## src/rtl/hopfield_seq_ctrl.sv

```systemverilog
// Sequencer for the Hopfield core: loads a probe pattern from UART, runs update sweeps
// until stable or MAX_ITER, then streams the settled pattern back. Option macro: HOP_STATUS_EN.
module hopfield_seq_ctrl #(
    parameter int unsigned N        = 64,
    parameter int unsigned MAX_ITER = 32,
    parameter int unsigned AW       = $clog2(N / 8)
) (
    input  logic          clk,
    input  logic          rst,
    input  logic          start,
    input  logic [7:0]    rx_data,
    input  logic          rx_valid,
    output logic [7:0]    tx_data,
    output logic          tx_valid,
    input  logic          tx_ready,
    output logic          st_we,
    output logic [AW-1:0] st_addr,
    output logic [7:0]    st_wdata,
    input  logic [7:0]    st_rdata,
    output logic          upd_start,
    input  logic          upd_done,
    input  logic          upd_changed,
    output logic [9:0]    debug
);

    localparam int unsigned NB       = N / 8;
    localparam logic [AW-1:0] LAST   = AW'(NB - 1);
    localparam logic [7:0] ITER_LIM  = 8'(MAX_ITER);

    typedef enum logic [2:0] {
        S_LOAD    = 3'd0,
        S_WAIT    = 3'd1,
        S_RUN     = 3'd2,
        S_WAITUPD = 3'd3,
        S_SEND_RD = 3'd4,
        S_SEND_TX = 3'd5
    } state_t;

    state_t        state;
    logic [AW-1:0] count;
    logic [7:0]    iter;
    logic          converged;
    logic          rx_drop;
    logic [7:0]    iter_inc_c;
`ifdef HOP_STATUS_EN
    logic          status_phase;
`endif

    assign iter_inc_c = (iter == 8'hFF) ? iter : iter + 8'd1;
    assign debug      = {iter[4:0], rx_drop, converged, 3'(state)};

    always_ff @(posedge clk) begin
        if (rst) begin
            state     <= S_LOAD;
            count     <= '0;
            iter      <= '0;
            converged <= 1'b0;
            rx_drop   <= 1'b0;
            tx_data   <= '0;
            tx_valid  <= 1'b0;
            st_we     <= 1'b0;
            st_addr   <= '0;
            st_wdata  <= '0;
            upd_start <= 1'b0;
`ifdef HOP_STATUS_EN
            status_phase <= 1'b0;
`endif
        end else begin
            st_we     <= 1'b0;
            upd_start <= 1'b0;
            if (rx_valid && state != S_LOAD) begin
                rx_drop <= 1'b1;
            end
            case (state)
                S_LOAD: begin
                    if (rx_valid) begin
                        st_we    <= 1'b1;
                        st_addr  <= count;
                        st_wdata <= rx_data;
                        if (count == LAST) begin
                            count <= '0;
                            state <= S_WAIT;
                        end else begin
                            count <= count + AW'(1);
                        end
                    end
                end
                S_WAIT: begin
                    // first sweep is launched on the RUN entry edge itself
                    if (start) begin
                        state     <= S_RUN;
                        upd_start <= 1'b1;
                        iter      <= '0;
                        converged <= 1'b0;
                        st_addr   <= '0;
                    end
                end
                S_RUN: begin
                    state <= S_WAITUPD;
                    if (!upd_start) begin
                        upd_start <= 1'b1;
                    end
                end
                S_WAITUPD: begin
                    if (upd_done) begin
                        iter <= iter_inc_c;
                        if (!upd_changed) begin
                            converged <= 1'b1;
                            state     <= S_SEND_RD;
                            st_addr   <= count;
                        end else if (iter_inc_c == ITER_LIM) begin
                            state   <= S_SEND_RD;
                            st_addr <= count;
                        end else begin
                            state <= S_RUN;
                        end
                    end
                end
                S_SEND_RD: begin
                    tx_data  <= st_rdata;
                    tx_valid <= 1'b1;
                    state    <= S_SEND_TX;
                end
                S_SEND_TX: begin
                    if (tx_ready) begin
`ifdef HOP_STATUS_EN
                        // trailing status byte reuses the handshake without a memory read
                        if (status_phase) begin
                            tx_valid     <= 1'b0;
                            status_phase <= 1'b0;
                            count        <= '0;
                            state        <= S_LOAD;
                        end else if (count == LAST) begin
                            tx_data      <= {converged, iter[6:0]};
                            status_phase <= 1'b1;
                        end else begin
                            tx_valid <= 1'b0;
                            count    <= count + AW'(1);
                            st_addr  <= count + AW'(1);
                            state    <= S_SEND_RD;
                        end
`else
                        tx_valid <= 1'b0;
                        if (count == LAST) begin
                            count <= '0;
                            state <= S_LOAD;
                        end else begin
                            count   <= count + AW'(1);
                            st_addr <= count + AW'(1);
                            state   <= S_SEND_RD;
                        end
`endif
                    end
                end
                default: state <= S_LOAD;
            endcase
        end
    end

endmodule

```

## config.mk

```make
export PLATFORM = ihp-sg13g2
export DESIGN_NAME = hopfield_seq_ctrl
export DESIGN_NICKNAME = d
export VERILOG_FILES = /design/src/rtl/hopfield_seq_ctrl.sv
export SDC_FILE = /design/constraint.sdc
export NUM_CORES = 1
export LEC_CHECK = 0
export ABC_CLOCK_PERIOD_IN_PS = 1200
export BUFFER_PORTS_ARGS = -buffer_cell sg13g2_buf_2
export CORE_ASPECT_RATIO = 1.75
export CORE_MARGIN = 20
export CORE_UTILIZATION = 48
export DETAILED_ROUTE_END_ITERATION = 16
export GPL_ROUTABILITY_DRIVEN = 1
export GPL_TIMING_DRIVEN = 0
export PLACE_DENSITY = 0.74
export SYNTH_ARGS = -nofsm -noshare
export SYNTH_HDL_FRONTEND = slang
export SYNTH_SLANG_ARGS = --single-unit
```

## constraint.sdc

```tcl
create_clock -name clk -period 1.2 [get_ports clk]
set_input_delay 0.18 -clock clk [delete_from_list [all_inputs] [get_ports clk]]
set_output_delay 0.18 -clock clk [all_outputs]
set_load 0.1 [all_outputs]
```

==> results of run 1 <==
worst max path at each step:
stage                     startpoint          to  slack [ns]
after detailed placement     iter[0]  st_addr[1]       -0.22
after global placement       iter[0]  st_addr[1]       -0.21
final                        iter[0]  st_addr[1]        0.06
after global routing        state[2]  st_addr[2]       -0.01
after CTS                   state[2]  tx_data[5]        0.01
after floorplan             state[2]  st_addr[2]       -0.02
state kept, by name, indices dropped and copies added, names as in the netlist:
register,count
iter,8
st_wdata,8
tx_data,8
count,3
st_addr,3
state,3
converged,1
rx_drop,1
st_we,1
tx_valid,1
upd_start,1
layout by cell type, fill, tap and decap left out, types with 3 or more instances in the layout:
cell and n:
inv_1 10, dfrbpq_2 7, a21oi_1 27, nor2b_1 5, nor2_1 21, dfrbpq_1 31
xnor2_1 4, nor3_1 6, nand4_1 3, a21o_1 3, nand2b_1 5, o21ai_1 13
tiehi 38, buf_2 58, a22oi_1 6, nand2_1 43, nor3_2 4, and2_1 8
buf_1 38, buf_4 15
final cells by class:
cell class / count / area [sq um] / share of cell area (%)
multi-input cells: 168 / 1570 / 32.4
tie cells: 38 / 276 / 5.68
clock buffers: 14 / 167 / 3.44
repair buffers: 83 / 746 / 15.4
flip-flops and latches: 38 / 1870 / 38.6
plain buffers: 16 / 154 / 3.18
clock inverters: 2 / 10.9 / 0.224
inverters: 9 / 54.4 / 1.12
cell families (layout without fill, tap and decap cells):
family | after synthesis | count (layout) | synth area share (%)
AO/OA/AOI/OAI | 53 | 53 | 14.5
XOR/XNOR | 4 | 4 | 1.61
buffers and inverters | 25 | 124 | 5.68
flip-flops | 38 | 38 | 51.5
multiplexers | 2 | 2 | 1.00
other | 1 | 38 | 0.201
AND/OR/NAND/NOR | 109 | 109 | 25.5
power groups by stage:
stage	registers, mW	logic [mW]	clock network (mW)
final	1.76	0.201	0.634
after detailed placement	1.78	0.198	0
after CTS	1.75	0.200	0.653
after global placement	1.78	0.192	0
after global routing	1.76	0.216	0.705
after floorplan	1.85	0.0648	0
worst max-delay path: cells and delay by family (launching register included):
| family | cells | cell delay (ns) |
|---|---|---|
| AO/OA/AOI/OAI | 1 | 0.13 |
| buffers and inverters | 1 | 0.14 |
| flip-flops | 1 | 0.20 |
| AND/OR/NAND/NOR | 4 | 0.55 |
repair_timing:
action	4_1_cts	5_1_grt
resized for setup	7	10
endpoints found under the setup margin	20	20
endpoints found under the hold margin	0	0
pin swaps	5	7
setup buffers	5	16
stage by stage:
step / cells / worst slack, ns / power (mW) / hold slack (ns)
global route: 368 / -0.00970 / 2.68 / 0.0992
floorplan: 269 / -0.0192 / 1.91 / 0.260
CTS: 352 / 0.0125 / 2.61 / 0.106
global placement: 322 / -0.211 / 1.97 / 0.271
detailed placement: 331 / -0.218 / 1.97 / 0.277
finish: 368 / 0.0610 / 2.59 / 0.123
routing by layer:
layer / wire length, um / global-route usage [%]
Metal5: 0 / 0
Metal4: 133 / 0
Metal3: 2660 / 8.21
Metal2: 4960 / 20.4
==> metrics.csv, run 1 <==
metric;value;unit
first_pass_iters;4;
cts.sinks;38;
hold_path_class;in2reg;
yosysMostFrequentCell;nand2_1;
max_freq;878;MHz
synthDistinctLibCells;33;
grt-ovfl-total;0;
power_density;534;nW/um^2
maxCapViolCount;0;
synth.yosys.seq_area_share;51.5;%
dp_hpwl;5950;um
p_clk_share;24.5;%
fp.dieW;106;um
ant_nets;0;
drt_drc_violations_left;0;
worstPathArrival;1.25;ns
critPathKind;reg2reg;
synth.largest_area_cell;dfrbpq_1;
finalCritPeriodShare;94.9;%
post_drt_wl_per_cell;21.1;um
clockBufferDepth;2;
p_int;2.13;mW
synth_flop_cell;dfrbpq_1;
p_sw_share;17.9;%
timing.rr.start;iter[0];
dpl_cell_area;4440;sq um
cts_hold_buffers;0;
required;1.31;ns
synth_common_cells;44 x nand2_1, 38 x dfrbpq_1, 27 x a21oi_1;
rows;29;
antenna_cells;0;
clk_pin_slew;0.04;ns
fillerInstances;403;
drv_fanout;0;
cts_root_buf;buf_4;
rrSetupSlack;0.06;ns
die_y;155;um
tap_cells;0;
seq_power_share;67.8;%
hold_depth;3;
status;finished, final reports clean;
drive_above_1_share;25.8;%
gp_congestion;0.493;
ys_top_cells_by_area;dfrbpq_1 52%, nand2_1 8.8%, a21oi_1 6.8%;
viasPerCell;5.15;
cp_max_fo;6;
grt_usage;6.76;%
routed_wirelength;7750;um
antenna_found_initial;0;
netlist_instances;232;
ys.warnings.count;1;
cts_buffers;9;
slowest_stage;or4_1;
synth_top_cell_area_share;51.5;%
utilization;67.9;%
power_switching;0.463;mW
vias;1894;
worstReg2RegEnd;st_addr[1];
slew_headroom;86.8;%
grt_pass1_vias;1812;
start_util;50.5;%
reg2reg_depth;6;
final_max_slew_viol_count;0;
tritoncts;done;
clock_latency;0.23;ns
die_area;16300;sq um
max_stage_delay;0.24;ns
final_cell_area;4860;sq um
fin_tns_setup;0;ns
hold_path_end;st_wdata[3];
io_pins;55;
cp-end-kind;flip-flop;
first_iter_violations;127;
syn_area_per_cell;15.6;sq um
finalSetupViolCount;0;
h-tree-depth;3;
worst_pin_slew;0.330;ns
netlist_area;3610;sq um
combPwrFrac;7.8;%
fin_crit;1.14;ns
grt_pass1_wl;11600;um
ys_ff_latch;38;
clock_skew;0.00569;ns
hold_viol;0;
core;7160;sq um
grt_max_degree;9;
crit_chain;nand4_1, or4_1, a221oi_1, buf_2, nor2b_1, nor3_1;
leakagePower;160;nW
syn_to_final_growth;34.5;%
port_buffers;53;
vdd_drop_max;6.85;mV
fin_nets;386;
critPathLaunchType;flip-flop;
worstHoldStart;rx_data[3];
Power figures use the tool's default switching activity.
==> run 2, diff against run 1 <==
--- a/config.mk
+++ b/config.mk
@@ -6,14 +6,14 @@
 export NUM_CORES = 1
 export LEC_CHECK = 0
 export ABC_CLOCK_PERIOD_IN_PS = 1200
-export BUFFER_PORTS_ARGS = -buffer_cell sg13g2_buf_2
+export BUFFER_PORTS_ARGS = -buffer_cell sg13g2_buf_4
 export CORE_ASPECT_RATIO = 1.75
 export CORE_MARGIN = 20
 export CORE_UTILIZATION = 48
 export DETAILED_ROUTE_END_ITERATION = 16
 export GPL_ROUTABILITY_DRIVEN = 1
 export GPL_TIMING_DRIVEN = 0
-export PLACE_DENSITY = 0.74
+export PLACE_DENSITY = 0.77
 export SYNTH_ARGS = -nofsm -noshare
 export SYNTH_HDL_FRONTEND = slang
 export SYNTH_SLANG_ARGS = --single-unit
==> run 2 against run 1 <==
Clock skew barely moved. Die area did not move. Wire length rose by 0.14%. Sequential cell count did not move. Non-clock buffer count rose by 3. Total power rose by 0.28%. Final area rose by 6.0%. Sequential share of layout area fell by 2.2 points. Via count rose by 3.4%. Setup slack got worse by 0.043 ns. Largest cell class unchanged. Highest routed layer unchanged.
==> metrics.csv, run 2 (synthesized netlist as in run 1, its figures left out) <==
metric;value;unit;change
first_iter_violations;122;;-3.9%
grt_pass1_wl;11600;um;-0.62%
vdd_drop_max;5.47;mV;-20%
fp.dieW;106;um;unchanged
first_pass_iters;4;;unchanged
maxCapViolCount;0;;unchanged
dpl_cell_area;4730;sq um;+6.5%
drv_fanout;0;;unchanged
layout_commonest_cell;buf_4;;
finalCritPeriodShare;98.5;%;+3.6 points
cts_hold_buffers;0;;unchanged
p_clk_share;23.7;%;-0.8 points
gp_congestion;0.523;;+5.9%
viasPerCell;5.28;;+2.6%
final_max_slew_viol_count;0;;unchanged
die_y;155;um;unchanged
clock_latency;0.23;ns;about the same
die_area;16300;sq um;unchanged
grt_max_degree;9;;unchanged
vias;1959;;+3.4%
post_drt_wl_per_cell;20.9;um;-0.67%
hold_path_class;in2reg;;
io_pins;55;;unchanged
p_sw_share;17.2;%;-0.73 points
leakagePower;154;nW;-3.8%
fillerInstances;366;;-9.2%
grt_usage;6.74;%;-0.019 points
cts.sinks;38;;unchanged
hold_viol;0;;unchanged
tap_cells;0;;unchanged
drive_above_1_share;25.1;%;-0.75 points
finalSetupViolCount;0;;unchanged
final_cell_area;5150;sq um;+6.0%
antenna_found_initial;0;;unchanged
rsz0062_at_grt;true;;
utilization;71.9;%;+4.1 points
cts_buffers;9;;unchanged
fin_crit;1.18;ns;+0.0428 ns
power_density;505;nW/um^2;-5.4%
fin_nets;389;;+0.78%
syn_to_final_growth;42.5;%;
seq_power_share;67.6;%;-0.2 points
top_regs;iter x8, st_wdata x8, tx_data x8;;
required;1.30;ns;about the same
start_util;50.5;%;unchanged
max_freq;846;MHz;-3.6%
multiInputGateArea;1560;sq um;-0.69%
dpl_worst_slack;-0.224;ns;-0.00599 ns
port_buffers;53;;unchanged
fin_tns_setup;0;ns;unchanged
status;finished, final reports clean;;
combPwrFrac;8.6;%;+0.8 points
h-tree-depth;3;;unchanged
worstPathArrival;1.28;ns;+0.03 ns
clockBufferDepth;2;;unchanged
seqCellArea;1870;sq um;unchanged
critPathLaunchType;flip-flop;;
ant_nets;0;;unchanged
cp-end-kind;flip-flop;;
core;7160;sq um;unchanged
p_int;2.15;mW;+1.2%
clk_pin_slew;0.04;ns;about the same
drt_drc_violations_left;0;;unchanged
clock_skew;0.00615;ns;+0.000459 ns
worst_pin_slew;0.328;ns;-0.00197 ns
final_cell_mix;64 x buf_4, 43 x nand2_1, 42 x buf_1;;
routed_wirelength;7770;um;+0.14%
critPathKind;reg2reg;;
slew_headroom;86.9;%;about the same
grt_pass1_vias;1825;;+0.72%
antenna_cells;0;;unchanged
rows;29;;unchanged
fin_ws;0.0182;ns;-0.0428 ns
power_switching;0.446;mW;-3.8%
dp_hpwl;6120;um;+2.8%
cts_root_buf;buf_4;;
cp_max_fo;6;;unchanged
tritoncts;done;;
grt-ovfl-total;0;;unchanged
==> run 2: through the flow <==
step	hold slack [ns]	instances	power, mW
finish	0.118	371	2.60
floorplan	0.260	269	1.91
CTS	0.114	352	2.61
global placement	0.272	322	1.99
detailed placement	0.275	331	2.00
global route	0.102	371	2.68
==> run 2: path summary, 6_finish.rpt <==
check | from | end | slack (ns) | depth (start not counted)
hold / removal | rx_data[7] | st_wdata[7] | 0.12 | 3
setup / recovery | iter[0] | st_addr[2] | 0.02 | 6
hold reg to reg | rx_drop | rx_drop | 0.29 | 2
setup reg to reg | iter[0] | st_addr[2] | 0.02 | 6
==> run 2: final cells by class <==
| cell class | count | share of cell area, % |
|---|---|---|
| Sequential cell | 38 | 36.4 |
| Multi-Input combinational cell | 168 | 30.4 |
| Timing Repair Buffer | 86 | 20.3 |
| Tie cell | 38 | 5.36 |
| Clock buffer | 14 | 3.24 |
| Buffer | 16 | 3.00 |
| Inverter | 9 | 1.06 |
| Clock inverter | 2 | 0.211 |
==> run 2: power by group through the flow <==
stage	Sequential (mW)	Clock (mW)	Combinational, mW
floorplan	1.85	0	0.0648
global placement	1.78	0	0.216
detailed placement	1.78	0	0.223
CTS	1.76	0.632	0.225
global route	1.76	0.684	0.243
finish	1.76	0.617	0.225
==> run 2: repair_timing <==
item	in CTS	in global routing
hold endpoints to repair	0	0
setup buffers	5	19
gates resized for setup	9	7
setup endpoints to repair	21	15
pin swaps	4	5
==> run 2: metal layers <==
layer	track usage [%]	wire length (um)
Metal5	0	0
Metal2	19.0	4360
Metal3	9.16	3060
Metal4	0	347
==> run 2: worst max-delay path, stage by stage (launching register included) <==
cell and delay, ns:
dfrbpq_2 0.20, nand4_1 0.17, or4_1 0.26, a221oi_1 0.15, buf_2 0.14, nand2b_1 0.08, a21oi_1 0.06
==> run 3, diff against run 2 <==
==> config.mk (replaced) <==
export PLATFORM = ihp-sg13g2
export DESIGN_NAME = hopfield_seq_ctrl
export DESIGN_NICKNAME = d
export VERILOG_FILES = /design/src/rtl/hopfield_seq_ctrl.sv
export SDC_FILE = /design/constraint.sdc
export NUM_CORES = 1
export LEC_CHECK = 0
export ABC_CLOCK_PERIOD_IN_PS = 1200
export CORE_MARGIN = 20
export CORE_UTILIZATION = 56
export DETAILED_ROUTE_END_ITERATION = 16
export DONT_BUFFER_PORTS = 1
export GPL_ROUTABILITY_DRIVEN = 1
export GPL_TIMING_DRIVEN = 0
export PLACE_DENSITY = 0.78
export SYNTH_ARGS = -nofsm -noshare
export SYNTH_HDL_FRONTEND = slang
export SYNTH_SLANG_ARGS = --single-unit
==> run 3 against run 2 <==
The flow now finishes with violations (setup timing). Clock power hardly changed. Total power is 2.3% lower. Non-clock buffer count is 56 lower. Utilization is 4.3 points higher. Sequential share of layout area is 4.3 points higher. Via count is 8.7% lower. Sequential power is 4% higher. Final cell count is 15% lower. Clock skew hardly changed. Critical path type unchanged. Critical endpoint unchanged.
==> metrics.csv, run 3 (synthesized netlist as in run 1, its figures left out) <==
metric;value;unit;change
viasPerCell;5.70;;+7.9%
cts.sinks;38;;unchanged
dpl_cell_area;3960;sq um;-16%
gp_congestion;0.511;;-2.2%
start_util;60.0;%;+9.5 points
slew_headroom;81.8;%;-5.1 points
maxCapViolCount;0;;unchanged
clock_skew;0.00569;ns;-0.000464 ns
utilization;76.2;%;+4.3 points
finalSetupViolCount;15;;+15
seqCellArea;1870;sq um;-0.29%
cts_root_buf;buf_4;;
tap_cells;0;;unchanged
die_area;14500;sq um;-11%
power_density;553;nW/um^2;+9.5%
reg2reg_depth;6;;unchanged
vdd_drop_max;7.08;mV;+30%
first_pass_iters;4;;unchanged
wl_metal2;4430;um;+1.5%
tritoncts;done;;
routed_wirelength;7670;um;-1.2%
leakagePower;117;nW;-24%
ant_nets;0;;unchanged
fin_nets;333;;-14%
wl_metal4;296;um;-15%
die_y;120;um;-22%
first_iter_violations;252;;+110%
final_max_slew_viol_count;0;;unchanged
fin_tns_setup;-1.34;ns;-1.34 ns
top_regs;iter x8, st_wdata x8, tx_data x8;;
drive_above_1_share;22.6;%;-2.5 points
worstHoldStart;st_rdata[3];;
vias;1789;;-8.7%
core;6020;sq um;-16%
rows;20;;-31%
io_pins;55;;unchanged
clock_latency;0.23;ns;about the same
worstReg2RegEnd;st_addr[2];;
fp.dieW;120;um;+14%
critPathKind;reg2reg;;
clk_pin_slew;0.04;ns;about the same
fillerInstances;265;;-28%
required;1.30;ns;about the same
metal3RoutedLength;2950;um;-3.5%
final_cell_mix;38 x tiehi, 34 x dfrbpq_1, 32 x buf_1;;
dpl_worst_slack;-0.329;ns;-0.105 ns
antenna_found_initial;0;;unchanged
cp-end-kind;flip-flop;;
grt_pass1_wl;11500;um;-0.62%
cts_buffers;9;;unchanged
holdWs;0.0494;ns;-0.0685 ns
timing.rr.start;state[2];;
worst_pin_slew;0.457;ns;+0.129 ns
drt_drc_violations_left;0;;unchanged
port_buffers;0;;-100%
drv_fanout;0;;unchanged
hold_path_class;in2reg;;
critPathLaunchType;flip-flop;;
failed_checks;setup timing;;
status;finished with violations;;
worstPathArrival;1.44;ns;+0.16 ns
layout_commonest_cell;tiehi;;
fin_crit;1.34;ns;+0.159 ns
cts_hold_buffers;0;;unchanged
grt_max_degree;9;;unchanged
fin_ws;-0.141;ns;-0.159 ns
grt_pass1_vias;1735;;-4.9%
hold_viol;0;;unchanged
grt_usage;7.43;%;+0.69 points
hold_path_end;tx_data[3];;
cp_max_fo;6;;unchanged
hold_depth;2;;-1
post_drt_wl_per_cell;24.4;um;+17%
multiInputGateArea;1680;sq um;+7.7%
clockBufferDepth;2;;unchanged
final_cell_area;4590;sq um;-11%
h-tree-depth;3;;unchanged
max_freq;746;MHz;-12%
finalCritPeriodShare;112;%;+13 points
syn_to_final_growth;27.1;%;
antenna_cells;0;;unchanged
rrSetupSlack;-0.14;ns;-0.16 ns
dp_hpwl;5470;um;-11%
rsz0062_at_grt;true;;
grt-ovfl-total;0;;unchanged
## run 3: cell count changes in the layout (fill, tap and decap cells not counted), sizes merged
cell,change
buf,-57
## run 3: per-stage QoR
stage	total power, mW	cells
after floorplan	1.91	269
after global placement	1.93	269
after detailed placement	1.94	278
after CTS	2.55	309
after global routing	2.63	314
final	2.54	314
## run 3: metal layers
metal   vias to the layer above  part of all wire (%)  track usage, %
Metal4                        0                   3.9               0
Metal3                       63                    38            10.1
Metal1                      931                     -               -
Metal5                        -                     0               0
Metal2                      795                    58            21.1
## run 3: worst max-delay path: stages, from the launching register on
cell and delay [ns]:
dfrbpq_2 0.38, nand3b_1 0.21, nand2b_1 0.13, a221oi_1 0.18, buf_2 0.15, nand2b_1 0.09, a21oi_2 0.07
## run 3: final cells by class
class / count / area share (%)
Clock buffer: 13 / 3.48
Timing Repair Buffer: 32 / 8.46
Sequential cell: 38 / 40.7
Clock inverter: 2 / 0.237
Tie cell: 38 / 6.01
Buffer: 14 / 3.00
Inverter: 9 / 1.46
Multi-Input combinational cell: 168 / 36.7
## run 3: timing repair
action / in CTS / in global routing
gates resized for setup: 25 / 29
setup buffers: 17 / 6
pin swaps: 17 / 20
setup endpoints to repair: 26 / 35
## run 3: how the worst max path moves through the flow
stage	slack, ns	from	depth (start not counted)	endpoint
after floorplan	-0.02	state[2]	5	st_addr[2]
after global placement	-0.24	state[2]	5	st_addr[2]
after detailed placement	-0.33	state[1]	8	iter[6]
after CTS	-0.10	state[1]	8	st_addr[2]
after global routing	-0.20	state[2]	8	count[0]
final	-0.14	state[2]	6	st_addr[2]
## run 3: where the power goes
group | switching (mW) | internal (mW)
Combinational | 0.0607 | 0.0318
Clock | 0.297 | 0.317
Sequential | 0.0870 | 1.74
Total | 0.445 | 2.09
